===== config.mk =====
export PLATFORM = asap7
export DESIGN_NAME = alu_req_ctrl
export DESIGN_NICKNAME = d
export VERILOG_FILES = /design/src/rtl/alu_pkg.sv /design/src/rtl/alu_req_ctrl.sv
export SDC_FILE = /design/constraint.sdc
export NUM_CORES = 1
export LEC_CHECK = 0
export BUFFER_PORTS_ARGS = -buffer_cell BUFx4_ASAP7_75t_R
export CAP_MARGIN = 15
export CORE_ASPECT_RATIO = 1.5
export CORE_MARGIN = 1
export CORE_UTILIZATION = 51
export CORNER = WC
export CTS_CLUSTER_DIAMETER = 20
export DETAILED_ROUTE_END_ITERATION = 8
export HOLD_SLACK_MARGIN = 8.0
export PLACE_DENSITY = 0.8
export SYNTH_ARGS = -nofsm -noshare
export SYNTH_HDL_FRONTEND = slang
export SYNTH_SLANG_ARGS = --single-unit

===== constraint.sdc =====
# times in ps, capacitances in fF
create_clock -name clk -period 960 [get_ports clk]
set_clock_uncertainty 15 [all_clocks]
set_input_delay 192 -clock clk [delete_from_list [all_inputs] [get_ports clk]]
set_output_delay 192 -clock clk [all_outputs]
set_load 2 [all_outputs]

===== src/rtl/alu_pkg.sv =====
// Shared ALU definitions: opcode encoding and request-controller FSM states.
package alu_pkg;

    localparam logic [3:0] ALU_ADD     = 4'd0;
    localparam logic [3:0] ALU_SUB     = 4'd1;
    localparam logic [3:0] ALU_AND     = 4'd2;
    localparam logic [3:0] ALU_OR      = 4'd3;
    localparam logic [3:0] ALU_SLT     = 4'd4;
    localparam logic [3:0] ALU_OP_LAST = 4'd4;

    typedef enum logic [1:0] {
        IDLE = 2'd0,
        EXEC = 2'd1,
        RESP = 2'd2
    } ctrl_state_t;

    // Opcodes above ALU_OP_LAST are undefined and must never reach the ALU.
    function automatic logic is_legal_op(input logic [3:0] op);
        return op <= ALU_OP_LAST;
    endfunction

endpackage


===== src/rtl/alu_req_ctrl.sv =====
// Request/response wrapper around the combinational ALU: accepts one op,
// holds the ALU inputs for a full cycle, captures the result, returns it tagged.
module alu_req_ctrl
    import alu_pkg::*;
#(
    parameter int unsigned W  = 32,
    parameter int unsigned TW = 4,
    parameter int unsigned CW = 16
) (
    input  logic          clk,
    input  logic          rst,
    input  logic          req_valid,
    output logic          req_ready,
    input  logic [3:0]    req_op,
    input  logic [W-1:0]  req_a,
    input  logic [W-1:0]  req_b,
    input  logic [TW-1:0] req_tag,
    output logic [W-1:0]  alu_a,
    output logic [W-1:0]  alu_b,
    output logic [3:0]    alu_s,
    input  logic [W-1:0]  alu_z,
    input  logic          alu_zf,
    output logic          rsp_valid,
    input  logic          rsp_ready,
    output logic [W-1:0]  rsp_z,
    output logic          rsp_zf,
    output logic          rsp_err,
    output logic [TW-1:0] rsp_tag,
    output logic          busy,
    output logic [CW-1:0] op_count
);

    ctrl_state_t state;

    // Handshake status decoded directly from the state register.
    always_comb begin
        req_ready = (state == IDLE);
        busy      = (state != IDLE);
    end

    // Control FSM with registered ALU drive, response fields and op counter.
    always_ff @(posedge clk or posedge rst) begin
        if (rst) begin
            state     <= IDLE;
            alu_a     <= '0;
            alu_b     <= '0;
            alu_s     <= '0;
            rsp_valid <= 1'b0;
            rsp_z     <= '0;
            rsp_zf    <= 1'b0;
            rsp_err   <= 1'b0;
            rsp_tag   <= '0;
            op_count  <= '0;
        end else begin
            unique case (state)
                IDLE: begin
                    if (req_valid) begin
                        rsp_tag <= req_tag;
                        if (is_legal_op(req_op)) begin
                            alu_a <= req_a;
                            alu_b <= req_b;
                            alu_s <= req_op;
                            state <= EXEC;
                        end else begin
                            // Rejected without touching the ALU inputs.
                            rsp_z     <= '0;
                            rsp_zf    <= 1'b0;
                            rsp_err   <= 1'b1;
                            rsp_valid <= 1'b1;
                            state     <= RESP;
                        end
                    end
                end
                EXEC: begin
                    // ALU inputs have been stable for this whole cycle.
                    rsp_z     <= alu_z;
                    rsp_zf    <= alu_zf;
                    rsp_err   <= 1'b0;
                    rsp_valid <= 1'b1;
                    state     <= RESP;
                end
                RESP: begin
                    if (rsp_ready) begin
                        rsp_valid <= 1'b0;
                        state     <= IDLE;
                        if (!rsp_err) begin
                            op_count <= op_count + CW'(1);
                        end
                    end
                end
                default: begin
                    state <= IDLE;
                end
            endcase
        end
    end

endmodule

======== Word level (Yosys, flattened, before mapping) ========
Cells that the tools add are included.
W data, S select, Z words.
word-level totals
  register bits ........................... 125
  input port bits ......................... 109
  output and inout bits ................... 125
  word-level logic and storage cells ...... 43
cells by class
  add/sub/neg operators ................... 1
  order comparisons ....................... 1
  eq/ne operators ......................... 5
  muxes and demuxes ....................... 15
  bitwise gates (word level) .............. 1
  reduce and logical (&&, ||, !) cells .... 10
operator list
  kind                     number
  $mux W32                 2
  $pmux W32 S2             1
  $add A16 B1 Y16 const B  1
  $reduce_and A3 Y1        3
  $mux W2                  3
  $ne A2 B2 Y1 const B     3
  $pmux W2 S3              1
  $mux W1                  5
  $le A4 B3 Y1 const B     1
  $pmux W1 S2              2
  $reduce_and A2 Y1        2
  $reduce_and A4 Y1        1
  $reduce_bool A2 Y1       2
  $pmux W1 S3              1
  $reduce_bool A3 Y1       1
  $eq A2 B1 Y1 const B     1
  $eq A2 B2 Y1 const B     1
  $logic_not A2 Y1         1
  $not A1 Y1               1

======== Depth between registers and ports, before layout ========
Gate-level depths: netlist (run 1).
  depth in word-level cells ............... 4
  mapped depth ............................ 7
  mapped depth without buffers ............ 5

======== Least setup slack after synthesis (run 1) ========
Ideal clock, no wire load.
  path type ............................... input to register
  start point ............................. input port req_op[1]
  end point ............................... register alu_a[0]
  setup time .............................. 34.1 ps
  arrival ................................. 453.3 ps
  required time ........................... 910.9 ps
  slack ................................... 457.5 ps
  stages on the path ...................... 7
  path buffers ............................ 3
  cell sequence ........................... OA21x2 OR4x1 BUFx3 INVx1 BUFx3 BUFx3 OA21x2
on the way
  longest elaborated chain between the ends .. 2
ends and longest elaborated chain
  item                         RTL line            source
  from (decl)                  alu_req_ctrl.sv:14  input logic [3:0] req_op,
  $le A4 B3 Y1                 alu_pkg.sv:19       return op <= ALU_OP_LAST;
  $reduce_and A3 Y1 (no line)  --
  to (signal assigned)         alu_req_ctrl.sv:60  alu_a <= req_a;
  to (decl)                    alu_req_ctrl.sv:18  output logic [W-1:0] alu_a,
No other way between the ends.
A chain may end at the register's enable or synchronous reset.

======== Final worst setup path (run 1) ========
  start point ............................. register state[0]
  end point ............................... output port req_ready
on the way
  longest elaborated chain between the ends .. 1
ends and longest elaborated chain
  item                    RTL line            source
  from (decl)             alu_req_ctrl.sv:33  ctrl_state_t state;
  from (signal assigned)  alu_req_ctrl.sv:44  state <= IDLE;
  from (signal assigned)  alu_req_ctrl.sv:63  state <= EXEC;
  from (signal assigned)  alu_req_ctrl.sv:70  state <= RESP;
  $logic_not A2 Y1        alu_req_ctrl.sv:37  req_ready = (state == IDLE);
  to (decl)               alu_req_ctrl.sv:13  output logic req_ready,
No other way between the ends.

==> impl_metrics.json, run 1 <==
{
  "status": "finished, final reports clean",
  "switching_share": 0.3063,
  "power_frac_seq": 0.355,
  "worstSetupPathType": "register to output pin",
  "rsz0062_at_grt": "no",
  "switching_power_w": 0.0001553,
  "yosys-top-cells-area": "DFFASRHQNx1 58%, OA21x2 9.0%, INVx1 6.9%, OR2x2 6.8%, AO32x1 4.8%",
  "gp_congestion": 0.5877,
  "worst-path-max-fanout": 8,
  "r2r_cells": 4,
  "finish.utilization": 0.7219,
  "dp_hpwl_mm": 1.422,
  "vias": 5877,
  "power_density_mw_per_mm2": 4425,
  "critPathRequiredTime_ps": 753,
  "clkTransAtPathRegs_ps": 22,
  "crit_chain": "NAND2x2, INVx5, BUFx4",
  "die-area_um2": 216.5,
  "placeableCoreArea_um2": 158.7,
  "cp.arrival_ps": 352,
  "setup.worst_path.end_class": "output pin",
  "yosysSeqAreaShare": 0.5781,
  "die_w_um": 12.35,
  "gr-total-overflow": 0,
  "cts_resized": 0,
  "final_nets": 970,
  "start_kind": "register",
  "worst_pin_slew_ps": 283.9,
  "netlist_instances": 541,
  "grt_pass1_vias": 5794,
  "clock_sinks": 125,
  "cts_root_buf": "BUFx4",
  "clk_latency_ps": 121,
  "final-setup-viol-count": 0,
  "layout-drive-gt1-share": 0.4828,
  "synth_top_area_frac": 0.5781,
  "hold_path.class": "register to register",
  "fin_setup_tns_ps": 0,
  "grt_max_degree": 72,
  "numCtsBuffers": 17,
  "port_buffers": 233,
  "yosysTopAreaCell": "DFFASRHQNx1",
  "post-route-period-util": 0.5825,
  "antenna_left": 0,
  "cap_violations": 0,
  "io_pins": 234,
  "p_comb_frac": 0.395,
  "syn2layout_area_growth_pct": 39.79,
  "leakage_nw": 1263,
  "grt_usage": 0.1045,
  "synth_cell_types": 24,
  "wl_per_cell_um": 1.851,
  "hold_viol_final": 0,
  "initial_core_util": 0.5164,
  "p_int_w": 0.0003505,
  "hold_depth": 1,
  "rows": 57,
  "drv_slew": 0,
  "timing.slew.headroom": 0.1130,
  "hold_buffers": 0,
  "fmax_mhz": 1788,
  "ir_worst_vdd_mv": 1.734,
  "synth_area_um2": 81.97,
  "critPathMaxStageDelay_ps": 119,
  "syn_avg_cell_area_um2": 0.1515,
  "drtIter0Drc": 113,
  "diodes": 0,
  "critPathSlowestCell": "DFFASRHQNx1",
  "grt_first_pass_wirelength_mm": 2.869,
  "min_period_ps": 559.2,
  "synth-seq-cells": 125,
  "cts_tree": "done",
  "htree_levels": 4,
  "ys_warn_count": 1,
  "first_pass_iters": 3,
  "via_per_inst": 5.948,
  "cts_buffer_depth": 2,
  "postCtsSetupRepairBufs": 0,
  "clockPowerShare": 0.250,
  "die_y_um": 17.53,
  "routed_wirelength_mm": 1.829,
  "drc_errors": 0
}
-- worst max-delay path: cells and delay by family (launching register included) --
family,cells,cell delay [ps]
flip-flops,1,119
buffers and inverters,2,68
AND/OR/NAND/NOR,1,43
-- power groups by stage --
stage	Combinational (W)	Clock, W	Sequential (W)
finish	0.000200	0.000127	0.000180
floorplan	0.000123	0	0.000181
global placement	0.000198	0	0.000181
global route	0.000210	0.000133	0.000182
detailed placement	0.000201	0	0.000182
CTS	0.000202	0.000128	0.000180
-- synthesized netlist by cell type --
| cell type | count |
|---|---|
| AND2x2 | 5 |
| AO21x1 | 5 |
| AO32x1 | 34 |
| AOI21x1 | 2 |
| BUFx12f | 3 |
| BUFx2 | 20 |
| BUFx3 | 35 |
| BUFx4f | 1 |
| DFFASRHQNx1 | 125 |
| INVx1 | 129 |
| INVx5 | 1 |
| NAND2x1 | 6 |
| NAND2x2 | 1 |
| OA211x2 | 1 |
| OA21x2 | 72 |
| OAI21x1 | 5 |
| OR2x2 | 64 |
| OR2x6 | 1 |
| OR3x1 | 6 |
| OR4x1 | 8 |
| OR5x1 | 4 |
| TIEHIx1 | 1 |
| XNOR2x1 | 5 |
| XNOR2x2 | 7 |
-- layer usage --
layer	wire [um]	vias to the layer above	track usage
M5	119	0	0.04516
M4	259	150	0.06070
M3	913	452	0.2138
M7	0	-	0
M2	536	3102	0.1970
M1	-	2173	-
M6	0	0	0
-- cells by family after synthesis --
kind of cell | synth area share
buffers and inverters | 0.1363
AND/OR/NAND/NOR | 0.1060
AO/OA/AOI/OAI | 0.1547
XOR/XNOR | 0.02437
other | 0.0005336
flip-flops | 0.5781
-- flip-flops by register name (all words and copies together) (netlist names) --
register   count
alu_a         32
state          2
rsp_err        1
alu_b         32
rsp_z         32
op_count      16
alu_s          4
rsp_valid      1
rsp_zf         1
rsp_tag        4
-- layout make-up --
cell class | instances | area [um2]
Timing Repair Buffer | 236 | 24.06
Clock buffer | 22 | 4.199
Clock inverter | 10 | 0.9623
Multi-Input combinational cell | 226 | 23.37
Fill cell | 805 | 44.15
Tie cell | 125 | 5.468
Inverter | 130 | 5.817
Tap cell | 114 | 3.324
Sequential cell | 125 | 47.39
-- cells in the final DEF, fill, tap and decap left out, types with 2 or more instances in the layout --
cell	instances
OAI21x1	5
OR2x2	64
OR3x1	6
NAND2x1	6
OA21x2	72
BUFx4	234
INVx3	2
AO21x1	5
INVx1	127
TIEHIx1	125
OR4x1	8
BUFx2	2
INVx5	4
OR5x1	4
INVx4	5
XNOR2x1	5
BUFx10	18
DFFASRHQNx1	125
AOI21x1	2
AO32x1	34
AND2x2	5
INVx6	2
XNOR2x2	7
BUFx8	2
-- stage by stage --
stage / setup slack (ps) / total power [W] / hold slack [ps] / area (um2) / std cells
3_5_place_dp: 369.7 / 0.0003830 / 69.85 / 109.4 / 956
2_1_floorplan: 160.0 / 0.0003040 / 65.87 / 87.39 / 665
6_report: 400.8 / 0.0005070 / 74.70 / 114.6 / 988
4_1_cts: 398.9 / 0.0005100 / 75.64 / 114.6 / 988
5_1_grt: 388.4 / 0.0005241 / 76.69 / 114.6 / 988
3_3_place_gp: 379.9 / 0.0003798 / 68.96 / 109.4 / 956
-- worst paths after layout --
path | startpoint | end | slack (ps)
min reg2reg | rsp_valid | rsp_valid | 75
max in group asynchronous | rst | alu_a[22] | 573
max | state[0] | req_ready | 401
min | rsp_valid | rsp_valid | 75
min in group asynchronous | rst | op_count[7] | 112
max reg2reg | state[1] | op_count[8] | 424
No activity file was read; power rests on OpenSTA's default activity.
==> inputs of run 2 (changes only) <==
--- a/config.mk
+++ b/config.mk
@@ -9,12 +9,12 @@
 export CAP_MARGIN = 15
 export CORE_ASPECT_RATIO = 1.5
 export CORE_MARGIN = 1
-export CORE_UTILIZATION = 51
+export CORE_UTILIZATION = 46
 export CORNER = WC
 export CTS_CLUSTER_DIAMETER = 20
 export DETAILED_ROUTE_END_ITERATION = 8
 export HOLD_SLACK_MARGIN = 8.0
-export PLACE_DENSITY = 0.8
+export PLACE_DENSITY = 0.76
 export SYNTH_ARGS = -nofsm -noshare
 export SYNTH_HDL_FRONTEND = slang
 export SYNTH_SLANG_ARGS = --single-unit
==> constraint.sdc (replaced) <==
# times in ps, capacitances in fF
create_clock -name clk -period 510 [get_ports clk]
set_clock_uncertainty 15 [all_clocks]
set_input_delay 102 -clock clk [delete_from_list [all_inputs] [get_ports clk]]
set_output_delay 102 -clock clk [all_outputs]
set_load 2 [all_outputs]
==> run 2 against run 1 <==
  * Critical path depth up 2
  * Via count is 0.68% higher
  * Setup slack worse by 370 ps
  * Final area rose by 1.1%
  * Non-clock buffer count grew 16
  * Register-to-register slack lost 400 ps
  * Final cell count rose by 2.1%
  * Global-route usage is 0.76 points lower
  * Flip-flop and latch count unchanged
  * Routed wire length up 2.1%
  * Hold slack got worse by 69 ps
  * Critical path type is now register to register
  * Largest power group unchanged
==> impl_metrics.json, run 2 (synthesized netlist as in run 1, its figures left out) <==
{
  "min_period_ps": 483.7,
  "highest_layer": "M5",
  "dp_hpwl_mm": 1.503,
  "critPathRequiredTime_ps": 581,
  "rsz0062_at_grt": "no",
  "wl_per_cell_um": 1.851,
  "port_buffers": 233,
  "grt_usage": 0.09688,
  "cts_tree": "done",
  "grt_first_pass_wirelength_mm": 2.965,
  "route.m3.wl_um": 896,
  "fin_setup_tns_ps": 0,
  "placeableCoreArea_um2": 175.8,
  "vias": 5917,
  "drtIter0Drc": 60,
  "gp_congestion": 0.5632,
  "die_w_um": 12.90,
  "die_y_um": 18.35,
  "hold_viol_final": 0,
  "drc_errors": 0,
  "timing.slew.headroom": 0.1609,
  "rows": 60,
  "place_ws_ps": 36.16,
  "cap_violations": 0,
  "numCtsBuffers": 17,
  "setup_slack_ps": 26.31,
  "via_per_inst": 5.864,
  "layout-drive-gt1-share": 0.4916,
  "p_int_w": 0.0006484,
  "diodes": 0,
  "leakage_nw": 1286,
  "fillCellCount": 889,
  "p_comb_frac": 0.404,
  "grt_pass1_vias": 5928,
  "power_frac_seq": 0.358,
  "grt_max_degree": 66,
  "antenna_left": 0,
  "final_common_cell": "BUFx4",
  "wl_m4_um": 270,
  "status": "finished, final reports clean",
  "io_pins": 234,
  "final-setup-viol-count": 0,
  "power_density_mw_per_mm2": 8151,
  "ir_worst_vdd_mv": 4.558,
  "htree_levels": 4,
  "clkTransAtPathRegs_ps": 23,
  "die-area_um2": 236.7,
  "gr-total-overflow": 0,
  "cts_root_buf": "BUFx4",
  "initial_core_util": 0.4662,
  "reg_top3": "alu_a x32, alu_b x32, rsp_z x32",
  "cts_buffer_depth": 2,
  "fmax_mhz": 2067,
  "setup.worst_path.end_class": "register",
  "drv_slew": 0,
  "clk_latency_ps": 122,
  "start_kind": "register",
  "drt-m2-wl_um": 591,
  "hold_path.class": "primary input to asynchronous set/reset pin",
  "post-route-period-util": 0.9484,
  "first_pass_iters": 4,
  "switching_power_w": 0.0002943,
  "cp.arrival_ps": 555,
  "routed_wirelength_mm": 1.868,
  "switching_share": 0.3118,
  "clockPowerShare": 0.238,
  "worstSetupPathType": "register to register",
  "syn2layout_area_growth_pct": 41.28,
  "clock_sinks": 125,
  "worst-path-max-fanout": 38,
  "worst_pin_slew_ps": 268.5,
  "layout.cells.most_common_list": "234 x BUFx4, 127 x INVx1, 125 x DFFASRHQNx1, 125 x TIEHIx1, 72 x OA21x2",
  "final_nets": 986
}
run 2: cell count changes in the layout (fill, tap and decap cells not counted):
cell / previous run / this run
INVx3: 2 / 4
BUFx2: 2 / 12
BUFx10: 18 / 16
BUFx6f: 0 / 2
BUFx3: 1 / 3
BUFx5: 1 / 2
run 2: repair_timing:
action,4_1_cts,5_1_grt
hold buffers,0,6
gates resized for setup,0,0
setup buffers,0,0
endpoints found under the hold margin,0,6
run 2: worst paths after layout:
kind	from	endpoint	slack, ps	cells past startpoint
min in group clk	alu_z[4]	rsp_z[4]	13	2
min	rst	alu_a[7]	6	2
max in group asynchronous	rst	rsp_z[13]	318	3
min reg2reg	rsp_valid	rsp_valid	70	1
max reg2reg	state[0]	alu_b[28]	26	5
max	state[0]	alu_b[28]	26	5
run 2: power groups by stage:
| stage | Combinational [W] | Clock (W) | Sequential, W |
|---|---|---|---|
| global route | 0.000398 | 0.000235 | 0.000341 |
| floorplan | 0.000231 | 0 | 0.000339 |
| CTS | 0.000383 | 0.000228 | 0.000338 |
| finish | 0.000381 | 0.000225 | 0.000338 |
| global placement | 0.000377 | 0 | 0.000341 |
| detailed placement | 0.000381 | 0 | 0.000342 |
run 2: layout make-up:
type                            count  area, um2  share of cell area
Clock buffer                       19      3.718             0.03210
Clock inverter                     12      1.094            0.009442
Inverter                          130      5.832             0.05036
Multi-Input combinational cell    226      23.37              0.2018
Sequential cell                   125      47.39              0.4092
Tap cell                          120      3.499             0.03022
Tie cell                          125      5.468             0.04721
Timing Repair Buffer              252      25.44              0.2197
run 2: metal layers:
metal  track usage  vias up
M1               -     2203
M2          0.1962     3172
M3          0.1879      442
M4         0.05890      100
M5         0.03923        0
M6               0        0
M7               0        -
run 2: stage by stage:
stage / instances / cell area, um2 / total power (W) / hold slack, ps / utilization
after floorplan: 665 / 87.41 / 0.0005706 / 65.87 / -
after global placement: 972 / 110.6 / 0.0007179 / 68.37 / 0.6288
after detailed placement: 972 / 110.6 / 0.0007230 / 71.53 / 0.6288
after CTS: 1003 / 115.4 / 0.0009491 / 9.359 / 0.6561
after global routing: 1009 / 115.8 / 0.0009755 / 8.042 / 0.6586
final: 1009 / 115.8 / 0.0009439 / 5.820 / 0.6586
run 2: worst max-delay path, stage by stage (launching register included):
cell         delay, ps
DFFASRHQNx1        121
NAND2x2             46
OR4x1               55
BUFx2              109
OR2x2               63
OA21x2              32
==> inputs of run 3 (changes only) <==
--- a/config.mk
+++ b/config.mk
@@ -7,7 +7,7 @@
 export LEC_CHECK = 0
 export BUFFER_PORTS_ARGS = -buffer_cell BUFx4_ASAP7_75t_R
 export CAP_MARGIN = 15
-export CORE_ASPECT_RATIO = 1.5
+export CORE_ASPECT_RATIO = 0.75
 export CORE_MARGIN = 1
 export CORE_UTILIZATION = 46
 export CORNER = WC
==> run 3 against run 2 <==
  * Sequential share of layout area decreased by 0.052 points
  * Clock power is 3% higher
  * Critical path depth fell by 2
  * Via count up 3.6%
  * Flip-flop and latch count stayed put
  * Routed wire length grew 3.4%
  * Die area down 0.24%
  * Maximum frequency is 0.85% lower
  * Power up 0.85%
  * Register-to-register slack better by 12 ps
  * Setup slack got worse by 4.1 ps
  * Global-route usage rose by 0.20 points
  * Critical endpoint is now req_ready
  * Critical path type is now register to output pin
==> impl_metrics.json, run 3 (synthesized netlist as in run 1, its figures left out) <==
{
  "status": "finished, final reports clean",
  "cts_buffer_depth": 2,
  "crit_family": "flip-flops",
  "numCtsBuffers": 17,
  "syn2layout_area_growth_pct": 41.46,
  "min_period_ps": 487.8,
  "final-setup-viol-count": 0,
  "leakage_nw": 1298,
  "layout.cells.most_common_list": "234 x BUFx4, 127 x INVx1, 125 x DFFASRHQNx1, 125 x TIEHIx1, 72 x OA21x2",
  "cts_resized": 0,
  "cts_root_buf": "BUFx4",
  "grt_max_degree": 59,
  "fmax_mhz": 2050,
  "timing.slew.headroom": 0.08549,
  "die_w_um": 17.41,
  "finalPower_w": 0.0009520,
  "antenna_left": 0,
  "layout-drive-gt1-share": 0.5006,
  "grt_pass1_vias": 5724,
  "hold_path.class": "primary input to asynchronous set/reset pin",
  "reg_top3": "alu_a x32, alu_b x32, rsp_z x32",
  "htree_levels": 4,
  "setup.worst_path.end_class": "output pin",
  "stdcell_area_um2": 116.0,
  "dpl.cell_count": 934,
  "fillCellCount": 817,
  "instances_no_fill": 989,
  "worstSetupPathType": "register to output pin",
  "clock_sinks": 125,
  "first_pass_iters": 3,
  "wl_per_cell_um": 1.953,
  "final_common_cell": "BUFx4",
  "start_kind": "register",
  "port_buffers": 233,
  "critPathRequiredTime_ps": 393,
  "critPathMaxStageDelay_ps": 129,
  "gp_congestion": 0.5466,
  "diodes": 0,
  "grt_usage": 0.09883,
  "final_nets": 1001,
  "grt_first_pass_wirelength_mm": 2.957,
  "power_density_mw_per_mm2": 8210,
  "rsz0062_at_grt": "no",
  "gr-total-overflow": 0,
  "cts_tree": "done",
  "cap_violations": 0,
  "worst_pin_slew_ps": 292.6,
  "drv_slew": 0,
  "post-route-period-util": 0.9565,
  "drtIter0Drc": 79,
  "cp_num_buf_inv": 2,
  "routed_wirelength_mm": 1.932,
  "initial_core_util": 0.4713,
  "io_pins": 234,
  "critPathSlowestCell": "DFFASRHQNx1",
  "hold_viol_final": 0,
  "via_per_inst": 6.197,
  "die_y_um": 13.56,
  "crit_chain": "NAND2x2, INVx5, BUFx4",
  "rows": 42,
  "ir_worst_vdd_mv": 4.567,
  "dpl_cell_area_um2": 109.3,
  "clk_latency_ps": 121,
  "fin_setup_tns_ps": 0,
  "die-area_um2": 236.1,
  "dp_hpwl_mm": 1.461,
  "placeableCoreArea_um2": 173.9,
  "cp.arrival_ps": 371,
  "clkTransAtPathRegs_ps": 22,
  "drc_errors": 0,
  "vias": 6129,
  "worst-path-max-fanout": 8
}
## run 3: cell types whose count changed in the layout (fill, tap and decap cells not counted), sizes merged
cell,before,now
INV,142,139
BUF,271,290
## run 3: layout make-up
| cell class | count | area (um2) | share of cell area |
|---|---|---|---|
| Tap cell | 84 | 2.449 | 0.02112 |
| Clock buffer | 23 | 4.243 | 0.03659 |
| Multi-Input combinational cell | 226 | 23.37 | 0.2016 |
| Inverter | 130 | 5.832 | 0.05030 |
| Sequential cell | 125 | 47.39 | 0.4086 |
| Tie cell | 125 | 5.468 | 0.04715 |
| Clock inverter | 9 | 0.7144 | 0.006161 |
| Timing Repair Buffer | 267 | 26.49 | 0.2285 |
## run 3: repair_timing
| action | 4_1_cts | 5_1_grt |
|---|---|---|
| endpoints found under the hold margin | 1 | 22 |
| hold buffers | 1 | 22 |
| setup buffers | 0 | 0 |
## run 3: worst reg2reg max path: cells and delay by family, from the launching register on
kind / cells / stage delay [ps]
XOR/XNOR: 1 / 47
flip-flops: 1 / 111
AND/OR/NAND/NOR: 3 / 266
## run 3: path summary, 6_finish.rpt
path / to / cells past startpoint / from / slack [ps]
worst min register to register: rsp_valid / 1 / rsp_valid / 72
max in group asynchronous: rsp_z[11] / 3 / rst / 319
min in group clk: alu_s[0] / 2 / req_op[0] / 16
worst max register to register: op_count[8] / 4 / op_count[1] / 38
worst min-delay path: alu_b[21] / 2 / rst / 14
worst max-delay path: req_ready / 3 / state[1] / 22
## run 3: where the power goes
part | internal [W] | switching, W | total, W | leakage (nW)
sequential | 0.000311 | 0.0000278 | 0.000339 | 299
combinational | 0.000211 | 0.000170 | 0.000382 | 902
clock | 0.000139 | 0.0000922 | 0.000231 | 96.5
## run 3: layer usage
layer	share of wire	wire length [um]	global-route usage	vias up
M1	-	-	-	2236
M2	0.34	665	0.2240	3226
M3	0.42	819	0.1682	553
M4	0.19	359	0.07283	114
M5	0.046	89	0.02926	0
M6	0	0	0	0
M7	0	0	0	-
## run 3: per-stage QoR
stage                     utilization  setup slack, ps  hold WS [ps]
after floorplan                     -            87.62         65.87
after global placement         0.6286            54.65         68.54
after detailed placement       0.6286            47.05         74.47
after CTS                      0.6575            19.35         8.700
after global routing           0.6668            3.855         8.108
final                          0.6668            22.16         14.16
